<file path="src/rtl/gray_pkg.sv">
// Shared types, constants and the Gray-to-binary helper for the Gray count monitor.
package gray_pkg;

   localparam int ERR_CNT_W  = 8;
   localparam int GRAY_MAX_W = 32;

   typedef enum logic {
      ACQ    = 1'b0,
      LOCKED = 1'b1
   } state_t;

   // XOR prefix from the MSB; narrower codes are zero-extended by the caller,
   // which leaves the decoded low bits unchanged for any width up to GRAY_MAX_W.
   function automatic logic [GRAY_MAX_W-1:0] gray2bin(input logic [GRAY_MAX_W-1:0] gray);
      logic [GRAY_MAX_W-1:0] bin;
      bin[GRAY_MAX_W-1] = gray[GRAY_MAX_W-1];
      for (int i = GRAY_MAX_W - 2; i >= 0; i--) begin
         bin[i] = bin[i+1] ^ gray[i];
      end
      return bin;
   endfunction

endpackage

</file>
<file path="src/rtl/gray_decode_stage.sv">
// Two-stage Gray capture and decode; exposes the stage-1 decode so the checker
// can register its verdict alongside the stage-2 binary output.
module gray_decode_stage
   import gray_pkg::*;
#(
   parameter int BIT_SIZE = 4
) (
   input  logic                clk_i,
   input  logic                rst_i,
   input  logic [BIT_SIZE-1:0] gray_i,
   output logic [BIT_SIZE-1:0] dec_bin_o,
   output logic                dec_valid_o,
   output logic [BIT_SIZE-1:0] bin_o,
   output logic                bin_valid_o
);

   logic [BIT_SIZE-1:0] gray_q;
   logic                v1;

   assign dec_bin_o   = BIT_SIZE'(gray2bin(GRAY_MAX_W'(gray_q)));
   assign dec_valid_o = v1;

   // NOTE: non-blocking assignments so every register samples pre-edge values.
   always_ff @(posedge clk_i) begin
      if (rst_i) begin
         gray_q      <= '0;
         v1          <= 1'b0;
         bin_o       <= '0;
         bin_valid_o <= 1'b0;
      end else begin
         gray_q      <= gray_i;
         v1          <= 1'b1;
         bin_o       <= dec_bin_o;
         bin_valid_o <= v1;
      end
   end

endmodule

</file>
<file path="src/rtl/gray_cnt_monitor.sv">
// Gray count checker: decodes the upstream count and verifies each step against
// (ref + INCREMENT) mod SIZE, reporting wraps, step errors and a saturating error count.
module gray_cnt_monitor
   import gray_pkg::*;
#(
   parameter int SIZE       = 10,
   parameter int BIT_SIZE   = 4,
   parameter int INCREMENT  = 1,
   parameter int ALLOW_HOLD = 0
) (
   input  logic                 clk_i,
   input  logic                 rst_i,
   input  logic [BIT_SIZE-1:0]  gray_i,
   output logic [BIT_SIZE-1:0]  bin_o,
   output logic                 bin_valid_o,
   output logic                 locked_o,
   output logic                 wrap_o,
   output logic                 err_o,
   output logic [ERR_CNT_W-1:0] err_cnt_o
);

   localparam int SUM_W = BIT_SIZE + 1;

   logic [BIT_SIZE-1:0]  dec_bin;
   logic                 dec_valid;

   state_t               state_q, state_d;
   logic [BIT_SIZE-1:0]  ref_q, ref_d;
   logic                 ref_valid_q, ref_valid_d;
   logic                 err_d, wrap_d;
   logic                 err_q, wrap_q;
   logic [ERR_CNT_W-1:0] err_cnt_q;

   logic [SUM_W-1:0]     sum;
   logic [BIT_SIZE-1:0]  exp_bin;
   logic                 wrap_step, out_of_range, is_step, is_hold;

   gray_decode_stage #(
      .BIT_SIZE(BIT_SIZE)
   ) u_decode (
      .clk_i      (clk_i),
      .rst_i      (rst_i),
      .gray_i     (gray_i),
      .dec_bin_o  (dec_bin),
      .dec_valid_o(dec_valid),
      .bin_o      (bin_o),
      .bin_valid_o(bin_valid_o)
   );

   // One extra bit so ref + INCREMENT cannot overflow before the modulo fold.
   assign sum          = {1'b0, ref_q} + SUM_W'(INCREMENT);
   assign wrap_step    = (sum >= SUM_W'(SIZE));
   assign exp_bin      = wrap_step ? BIT_SIZE'(sum - SUM_W'(SIZE)) : BIT_SIZE'(sum);
   assign out_of_range = ({1'b0, dec_bin} >= SUM_W'(SIZE));
   assign is_step      = (dec_bin == exp_bin);
   assign is_hold      = (ALLOW_HOLD != 0) && (dec_bin == ref_q);

   // NOTE: every variable gets a default first so no path infers a latch.
   always_comb begin
      state_d     = state_q;
      ref_d       = ref_q;
      ref_valid_d = ref_valid_q;
      err_d       = 1'b0;
      wrap_d      = 1'b0;
      if (dec_valid) begin
         if (out_of_range) begin
            err_d       = 1'b1;
            state_d     = ACQ;
            ref_valid_d = 1'b0;
         end else begin
            unique case (state_q)
               ACQ: begin
                  if (ref_valid_q && is_step) state_d = LOCKED;
                  ref_d       = dec_bin;
                  ref_valid_d = 1'b1;
               end
               LOCKED: begin
                  if (is_step) begin
                     ref_d  = dec_bin;
                     wrap_d = wrap_step;
                  end else if (!is_hold) begin
                     err_d   = 1'b1;
                     state_d = ACQ;
                     ref_d   = dec_bin;
                  end
               end
               default: state_d = ACQ;
            endcase
         end
      end
   end

   always_ff @(posedge clk_i) begin
      if (rst_i) begin
         state_q     <= ACQ;
         ref_q       <= '0;
         ref_valid_q <= 1'b0;
         err_q       <= 1'b0;
         wrap_q      <= 1'b0;
         err_cnt_q   <= '0;
      end else begin
         state_q     <= state_d;
         ref_q       <= ref_d;
         ref_valid_q <= ref_valid_d;
         err_q       <= err_d;
         wrap_q      <= wrap_d;
         if (err_d && (err_cnt_q != '1)) err_cnt_q <= err_cnt_q + ERR_CNT_W'(1);
      end
   end

   assign locked_o  = (state_q == LOCKED);
   assign wrap_o    = wrap_q;
   assign err_o     = err_q;
   assign err_cnt_o = err_cnt_q;

endmodule
</file>
<file path="config.mk">
export PLATFORM = asap7
export DESIGN_NAME = gray_cnt_monitor
export DESIGN_NICKNAME = d
export VERILOG_FILES = /design/src/rtl/gray_pkg.sv /design/src/rtl/gray_decode_stage.sv /design/src/rtl/gray_cnt_monitor.sv
export SDC_FILE = /design/constraint.sdc
export NUM_CORES = 1
export LEC_CHECK = 0
export BUFFER_PORTS_ARGS = -buffer_cell BUFx2_ASAP7_75t_R
export CAP_MARGIN = 20
export CORE_MARGIN = 1
export CORE_UTILIZATION = 50
export CORNER = TC
export DETAILED_ROUTE_END_ITERATION = 8
export PLACE_DENSITY = 0.7
export SLEW_MARGIN = 20
export SYNTH_ARGS = -nofsm -noshare
export SYNTH_HDL_FRONTEND = slang
export SYNTH_SLANG_ARGS = --single-unit
export TNS_END_PERCENT = 20
</file>
<file path="constraint.sdc">
# times in ps, capacitances in fF
create_clock -name clk_i -period 938 [get_ports clk_i]
set_input_delay 46.9 -clock clk_i [delete_from_list [all_inputs] [get_ports clk_i]]
set_output_delay 46.9 -clock clk_i [all_outputs]
set_load 5 [all_outputs]
</file>
==> results of run 1 <==
## kinds of logic after synthesis
| logic type | Yosys count | synth area share (%) |
|---|---|---|
| DFF | 26 | 42.1 |
| and+or+nand+nor | 47 | 25.2 |
| buffers and inverters | 29 | 8.66 |
| AOI/OAI and AO/OA | 27 | 17.6 |
| xor gates and xnor gates | 7 | 6.47 |
## routing by layer
layer	vias up	part of all wire [%]	wire length (um)	track usage [%]
M7	-	0	0	0
M6	0	0	0	0
M5	0	4.1	11	2.50
M4	16	7.1	19	1.51
M3	58	47	125	10.9
M2	586	42	112	11.7
M1	482	-	-	-
## Yosys cell counts, drive strengths merged
master	number	area (um2)
OR4	4	0.408
OA21	2	0.204
AO31	1	0.233
NAND2	3	0.262
AND4	1	0.102
OR3	9	0.787
AND5	2	0.408
NOR2	11	1.02
AND2	9	0.846
DFFHQN	26	7.58
XNOR2	6	1.01
AO21	3	0.262
INV	24	1.05
OR2	3	0.262
OAI21	10	1.17
BUF	5	0.510
AOI21	3	0.350
AO221	1	0.146
AND3	5	0.437
XOR2	1	0.160
AO32	1	0.117
OA211	6	0.700
## sequential cells by signal, indices dropped and copies added, names as in the netlist
register	cells
err_o	1
locked_o	1
u_decode.bin_o	4
u_decode.gray_q	4
wrap_o	1
err_cnt_o	8
ref_q	4
u_decode.dec_valid_o	1
u_decode.bin_valid_o	1
ref_valid_q	1
## final cells by class
| cell class | count | share of cell area (%) |
|---|---|---|
| Multi-Input combinational cell | 81 | 43.1 |
| Sequential cell | 26 | 36.8 |
| Timing Repair Buffer | 21 | 7.43 |
| Tap cell | 42 | 5.94 |
| Inverter | 24 | 5.10 |
| Clock buffer | 4 | 1.63 |
## worst paths after layout
check                           startpoint                            end  cells after the start  slack [ps]
max reg2reg  u_decode.gray_q[3]$_SDFF_PP0_      err_cnt_o[5]$_SDFFE_PP0P_                      7         577
max          u_decode.gray_q[3]$_SDFF_PP0_      err_cnt_o[5]$_SDFFE_PP0P_                      7         577
min reg2reg      err_cnt_o[7]$_SDFFE_PP0P_      err_cnt_o[7]$_SDFFE_PP0P_                      1          57
min                              gray_i[1]  u_decode.gray_q[1]$_SDFF_PP0_                      2           6
## cells in the final DEF, fill, tap and decap left out, drive strengths merged
cell     n
AND5     2
BUF     25
AO31     1
AOI21    3
OA211    6
OR4      4
AO32     1
OR3      9
OR2      3
AO21     3
DFFHQN  26
AND3     5
OA21     2
INV     24
AO221    1
AND2     9
NAND2    3
OAI21   10
AND4     1
NOR2    11
XOR2     1
XNOR2    6
## power breakdown
group          switching [mW]  leakage (nW)  internal, mW
Clock                 0.00952         0.341       0.00526
Sequential            0.00169          5.82        0.0342
Combinational         0.00661          11.1       0.00578
Total                  0.0178          17.2        0.0452
## metrics by stage
stage / setup slack (ps) / instances / hold WS [ps] / instance area [um2] / power, mW
after floorplan: 604 / 136 / 52.9 / 18.0 / 0.0483
after global placement: 585 / 194 / 56.9 / 20.3 / 0.0497
after detailed placement: 582 / 194 / 57.5 / 20.3 / 0.0498
after CTS: 579 / 198 / 5.68 / 20.6 / 0.0635
after global routing: 570 / 198 / 2.21 / 20.6 / 0.0649
final: 577 / 198 / 6.03 / 20.6 / 0.0631
## worst register-to-register path, delay by kind of cell (launching register included)
family / cells / stage delay [ps]
AO/OA/AOI/OAI: 2 / 55
flip-flops: 1 / 90
XOR/XNOR: 3 / 122
AND/OR/NAND/NOR: 2 / 82
==> impl_metrics.csv, run 1 <==
group,metric,value,unit
outcome,outcome,"complete, no violations",
detailed_routing,final_antenna_net_count,0,
synth,synth-warning-count,1,
power,vdd_drop_max,917,uV
timing,period_needed,361,ps
setup_path,max_stage_delay,90,ps
detailed_routing,wl_per_cell,1.35,um
setup_path,arrival,399,ps
power,powerDensity,3060,mW/mm2
setup_path,crit_fanout,12,
setup_path,crit_type,"flop to flop",
timing,slew_headroom,70.6,%
clock_tree,cts_root_buffer,"BUFx2",
setup_path,cp_slowest_cell,"DFFHQNx1",
timing,fmax,2770,MHz
setup_path,cp.required,976,ps
finish,nNetsFinal,163,
detailed_routing,drt_wl_total,268,um
synth,syn_area,18.0,um2
synth,ys_types,27,
clock_tree,cts_made_buffers,3,
clock_tree,clk_pin_slew,44,ps
synth,syn_area_per_cell,0.133,um2
global_route,grt_max_degree,17,
timing,hold_violations,0,
setup_path,crit_buf_inv,0,
setup_path,path_common_cell,"XNOR2x1",
finish,drive_gt1_share,33.3,%
die,dieHeight,8.00,um
timing,finalCritPeriodShare,38.4,%
timing,rsz0062_at_grt,"no",
place,place.gp.congestion,0.475,
setup_path,startpoint_type,"flop",
global_route,grt.total_usage,5.42,%
timing,clock_skew,5.75,ps
clock_tree,postCtsSetupBuffers,0,
finish,seq_area,7.58,um2
synth,yosys_register_bits,26,
clock_tree,htree_levels,1,
finish,multi_input_area,8.88,um2
job,cap_violations,0,
global_route,grt_pass1_wl,460,um
finish,area_growth_syn_to_layout,14.3,%
clock_tree,cts_tree,"done",
setup_path,end_kind,"flop",
detailed_routing,drc,0,
global_route,first_global_vias,1128,
die,chipWidth,8.00,um
place,post-dp-hpwl,217,um
clock_tree,clock_sinks,26,
setup_path,path_delay_family,"XOR/XNOR gates",
finish,fin_util,61.2,%
detailed_routing,drt_iter0_drc,25,
clock_tree,ctsResizeCount,0,
detailed_routing,dr.pass1.iters,3,
global_route,grt.overflow.total,0,
finish,antenna_cells,0,
detailed_routing,avgViaCountPerCell,5.77,
place,io_buffers,21,
synth,syn_nets,142,
timing,worstMarginPinSlew,94.1,ps
finish,fillers,183,
detailed_routing,vias,1142,
clock_tree,insertion_delay,51,ps
timing,tns,0,ps
synth,ys_seq_area_share,42.1,%
timing,slew_violations,0,
synth,postSynthCellCount,136,
timing,setup_violations,0,
power,leakage,17.2,nW
die,die_area,64.0,um2
die,rows,21,
min_path,hold_path.class,"input pin to flop",
clock_tree,ctsLongestPathBuffers,2,
die,core,33.7,um2
die,start_util,53.5,%
clock_tree,hold_buffers,0,
setup_path,crit_path_cell_trace,"XNOR2x1, XNOR2x2, XNOR2x1, AND5x2, OA21x2, OR4x1, AOI21x1",
die,io_pins,22,
Note: power is estimated with default switching activity, not from simulation.
==> run 2: changes to the inputs <==
- ABC_AREA: unset -> 1
- PLACE_DENSITY: 0.7 -> 0.71
- clock period: 938 -> 290 ps (I/O delays scaled with it)
==> impl_metrics.csv, run 2 <==
group,metric,value,unit
timing,worst_slack,-13.0,ps
timing,tns,-95.3,ps
detailed_routing,final_antenna_net_count,0,
min_path,holdPathStages,4,
synth,syn_nets,191,
setup_path,cp_num_cells,11,
synth,synth_top_area_cell,"DFFHQNx1",
die,dieHeight,8.89,um
die,die_area,79.0,um2
synth,syn_area,23.7,um2
place,place.gp.congestion,0.517,
setup_path,crit_type,"flop to flop",
die,io_pins,22,
timing,worstMarginPinSlew,78.4,ps
setup_path,path_delay_family,"compound AO/OA/AOI/OAI gates",
clock_tree,cts_made_buffers,3,
setup_path,crit_buf_inv,2,
setup_path,crit_path_cell_trace,"AOI21x1, BUFx3, OAI21x1, NAND2x1, XOR2x2, AOI21x1, AOI21x1, AOI21x1, BUFx6f, OAI21x1, AOI21x1",
clock_tree,htree_levels,1,
timing,slew_violations,0,
setup_path,end_kind,"flop",
finish,layout_commonest_cell,"BUFx2",
place,io_buffers,21,
timing,clock_skew,4.59,ps
outcome,outcome,"complete, but fails checks",
finish,antenna_cells,0,
global_route,grt.overflow.total,0,
die,start_util,51.2,%
timing,finalCritPeriodShare,104,%
timing,whs,9.54,ps
global_route,grt_pass1_wl,649,um
power,vdd_drop_max,2130,uV
clock_tree,ctsLongestPathBuffers,2,
synth,synth_flop_cell,"DFFHQNx1",
detailed_routing,vias,1582,
die,core,46.3,um2
finish,nNetsFinal,244,
synth,synth_top_area_share,32.0,%
synth,async_reset_ff_share,0,%
finish,layout_common_cells,"BUFx2, DFFHQNx1, INVx1",
timing,slew_headroom,75.5,%
setup_path,startpoint_type,"flop",
finish,area_growth_syn_to_layout,22.5,%
synth,postSynthCellCount,185,
finish,design_area,29.1,um2
synth,synth-warning-count,1,
setup_path,crit_fanout,8,
synth,syn_area_per_cell,0.128,um2
synth,synth_top_cells_by_count,"DFFHQNx1, INVx1, AOI21x1, NOR2x1, OAI21x1",
detailed_routing,wl_per_cell,1.31,um
finish,drive_gt1_share,39.7,%
synth,ys_seq_area_share,32.0,%
timing,period_needed,303,ps
synth,ys_types,26,
die,rows,25,
min_path,hold_path.class,"input pin to flop",
timing,rsz0062_at_grt,"yes",
setup_path,cp_slowest_cell,"DFFHQNx2",
timing,fmax,3300,MHz
detailed_routing,avgViaCountPerCell,5.51,
detailed_routing,dr.pass1.iters,3,
detailed_routing,drc,0,
setup_path,path_common_cell,"AOI21x1",
detailed_routing,drt_iter0_drc,24,
clock_tree,clk_pin_slew,44,ps
synth,yosys_register_bits,26,
die,chipWidth,8.89,um
setup_path,cp.required,325,ps
place,place_area,27.7,um2
synth,synth.most_common_cell,"DFFHQNx1",
timing,setup_violations,8,
clock_tree,clock_sinks,26,
timing,hold_violations,0,
setup_path,reg2regPathDepth,11,
clock_tree,cts_root_buffer,"BUFx2",
setup_path,arrival,338,ps
power,leakage,25.8,nW
clock_tree,cts_tree,"done",
global_route,grt_max_degree,17,
finish,largest_register_ffs,8,
power,powerDensity,8140,mW/mm2
synth,yosys-top-cells-area,"DFFHQNx1, AOI21x1, NOR2x1",
outcome,violations,"setup timing",
setup_path,max_stage_delay,81,ps
place,post-dp-hpwl,307,um
job,cap_violations,0,
global_route,first_global_vias,1598,
clock_tree,insertion_delay,51,ps
detailed_routing,drt_wl_total,375,um
global_route,grt.total_usage,6.41,%
-- run 2: cell count changes after synthesis, moves of 4 or more --
cell	delta
OR3x1	-9
INVx2	+5
OR4x1	-4
NAND2x1	+8
NAND3x1	+8
OA211x2	-5
AOI21x1	+20
NOR2x1	+13
XOR2x2	+10
OAI21x1	+7
-- run 2: per-layer routing --
metal  part of all wire [%]  routed length [um]  global-route usage (%)
M5                      2.7                  10                    2.27
M6                        0                   0                       0
M3                       52                 194                    13.6
M2                       39                 148                    13.5
M7                        0                   0                       0
M4                      5.9                  22                    1.64
-- run 2: worst paths after layout --
check / startpoint / to / slack, ps
setup / recovery: ref_q[0]$_SDFFE_PP0P_ / err_cnt_o[5]$_SDFFE_PP0P_ / -13
hold / removal: gray_i[3] / u_decode.gray_q[3]$_SDFF_PP0_ / 10
setup reg to reg: ref_q[0]$_SDFFE_PP0P_ / err_cnt_o[5]$_SDFFE_PP0P_ / -13
hold reg to reg: err_cnt_o[7]$_SDFFE_PP0P_ / err_cnt_o[7]$_SDFFE_PP0P_ / 53
-- run 2: where the power goes --
part	leakage [nW]	internal [mW]	total [mW]	switching (mW)
clock	0.341	0.0170	0.0487	0.0317
sequential	5.87	0.110	0.114	0.00417
combinational	19.6	0.0343	0.0736	0.0393
total	25.8	0.161	0.236	0.0751
-- run 2: through the flow --
| step | power, mW | setup slack (ps) | std cells | util [%] |
|---|---|---|---|---|
| floorplan | 0.174 | -19.2 | 185 | - |
| global placement | 0.189 | -12.2 | 271 | 59.9 |
| detailed placement | 0.190 | -16.8 | 271 | 59.9 |
| CTS | 0.238 | -12.9 | 286 | 62.6 |
| global route | 0.243 | -24.9 | 287 | 62.8 |
| finish | 0.236 | -13.0 | 287 | 62.8 |
-- run 2: cells by family after synthesis --
logic type,count (synthesis),share of synthesized area (%)
xor gates and xnor gates,15,10.3
AOI/OAI and AO/OA,51,24.4
DFF,26,32.0
and+or+nand+nor,54,22.4
buffers and inverters,39,10.9
-- run 2: final cells by class --
cell class	instances	area [um2]
clock buffer	4	0.335
fill	247	17.2
inverter	30	1.41
multi-input combinational	120	13.5
sequential	26	7.60
tap	50	1.46
timing repair buffer	57	4.71
-- run 2: worst min-delay path: stages --
cell	delay, ps
BUFx2	15
BUFx2	17
BUFx2	17
AND2x2	18
-- run 2: repair_timing --
item | 4_1_cts | 5_1_grt
gates resized for setup | 0 | 1
setup buffers | 1 | 1
hold buffers | 10 | 0
pin swaps | 11 | 5
endpoints found under the hold margin | 5 | 0
setup endpoints to repair | 8 | 9
==> run 3: changes to the inputs <==
- SKIP_LAST_GASP: unset -> 1
==> impl_metrics.csv, run 3 (synthesized netlist as in run 2, its figures left out) <==
group,metric,value,unit
detailed_routing,dr.pass1.iters,4,
detailed_routing,vias,1591,
timing,clock_skew,4.49,ps
timing,tns,-94.6,ps
die,die_area,79.0,um2
place,place.gp.congestion,0.517,
finish,fillers,247,
clock_tree,cts_root_buffer,"BUFx2",
detailed_routing,final_antenna_net_count,0,
global_route,grt.overflow.total,0,
outcome,outcome,"complete, but fails checks",
die,dieHeight,8.89,um
die,rows,25,
job,cap_violations,0,
detailed_routing,drc,0,
finish,design_area,29.1,um2
clock_tree,clk_pin_slew,44,ps
finish,fin_util,62.8,%
detailed_routing,wl_m2,149,um
setup_path,startpoint_type,"flop",
setup_path,arrival,339,ps
place,place_area,27.7,um2
global_route,grt_max_degree,17,
global_route,grt_pass1_wl,649,um
clock_tree,cts_tree,"done",
min_path,holdPathStages,4,
setup_path,end_kind,"flop",
timing,hold_violations,0,
timing,whs,9.04,ps
power,leakage,25.8,nW
detailed_routing,wl_per_cell,1.31,um
timing,worst_slack,-13.1,ps
detailed_routing,drt_iter0_drc,29,
clock_tree,insertion_delay,51,ps
power,vdd_drop_max,2140,uV
timing,period_needed,303,ps
finish,nNetsFinal,244,
setup_path,reg2regPathDepth,11,
setup_path,cp.required,326,ps
setup_path,crit_fanout,8,
die,start_util,51.2,%
setup_path,crit_type,"flop to flop",
timing,setup_violations,8,
global_route,grt.total_usage,6.41,%
finish,layout_common_cells,"BUFx2, DFFHQNx1, INVx1",
power,report.power.total,0.237,mW
timing,finalCritPeriodShare,105,%
timing,worstMarginPinSlew,78.5,ps
timing,slew_headroom,75.5,%
clock_tree,htree_levels,1,
detailed_routing,drt_wl_total,375,um
clock_tree,cts_made_buffers,3,
clock_tree,ctsLongestPathBuffers,2,
finish,area_growth_syn_to_layout,22.5,%
power,powerDensity,8150,mW/mm2
timing,fmax,3300,MHz
clock_tree,clock_sinks,26,
place,io_buffers,21,
place,post-dp-hpwl,307,um
finish,drive_gt1_share,39.7,%
detailed_routing,dr_wl_m4,20,um
detailed_routing,top_layer,"M5",
outcome,violations,"setup timing",
min_path,hold_path.class,"input pin to flop",
die,core,46.3,um2
die,chipWidth,8.89,um
finish,layout_commonest_cell,"BUFx2",
detailed_routing,wl_m3,193,um
timing,slew_violations,0,
detailed_routing,avgViaCountPerCell,5.54,
finish,largest_register_ffs,8,
global_route,first_global_vias,1598,
timing,rsz0062_at_grt,"yes",
finish,antenna_cells,0,
die,io_pins,22,
-- run 3: what timing repair did --
action                                  4_1_cts  5_1_grt
pin swaps                                    10        5
hold endpoints to repair                      5        0
resized for setup                             0        1
setup buffers                                 1        1
endpoints found under the setup margin        8        9
hold buffers                                 10        0
-- run 3: power breakdown --
| group | internal (mW) | switching (mW) |
|---|---|---|
| logic | 0.0343 | 0.0392 |
| clock network | 0.0170 | 0.0321 |
| registers | 0.110 | 0.00417 |
-- run 3: layer usage --
layer | vias to the layer above | global-route usage [%]
M7 | - | 0
M6 | 0 | 0
M5 | 0 | 2.27
M4 | 14 | 1.64
M3 | 49 | 13.6
M2 | 846 | 13.5
M1 | 682 | -
-- run 3: layout make-up --
class | count | area, um2 | area share (%)
clock buffer | 4 | 0.335 | 1.15
timing repair buffer | 57 | 4.71 | 16.2
tap | 50 | 1.46 | 5.02
sequential | 26 | 7.60 | 26.1
multi-input combinational | 120 | 13.5 | 46.6
inverter | 30 | 1.41 | 4.87
-- run 3: through the flow --
stage          cells  setup slack (ps)
2_1_floorplan    185             -19.2
3_3_place_gp     271             -12.2
3_5_place_dp     271             -16.8
4_1_cts          286             -12.9
5_1_grt          287             -24.9
6_report         287             -13.1
-- run 3: worst paths after layout --
kind	end	startpoint	slack (ps)
min reg2reg	err_cnt_o[7]$_SDFFE_PP0P_	err_cnt_o[7]$_SDFFE_PP0P_	53
min	u_decode.gray_q[3]$_SDFF_PP0_	gray_i[3]	9
max	err_cnt_o[3]$_SDFFE_PP0P_	ref_q[0]$_SDFFE_PP0P_	-13
max reg2reg	err_cnt_o[3]$_SDFFE_PP0P_	ref_q[0]$_SDFFE_PP0P_	-13
-- run 3: worst max-delay path, stage by stage (launching register included) --
cell and delay (ps):
DFFHQNx2 81, AOI21x1 24, BUFx3 24, OAI21x1 10, NAND2x1 19, XOR2x2 32
AOI21x1 14, AOI21x1 13, AOI21x1 17, BUFx6f 25, OAI21x1 12, AOI21x1 14
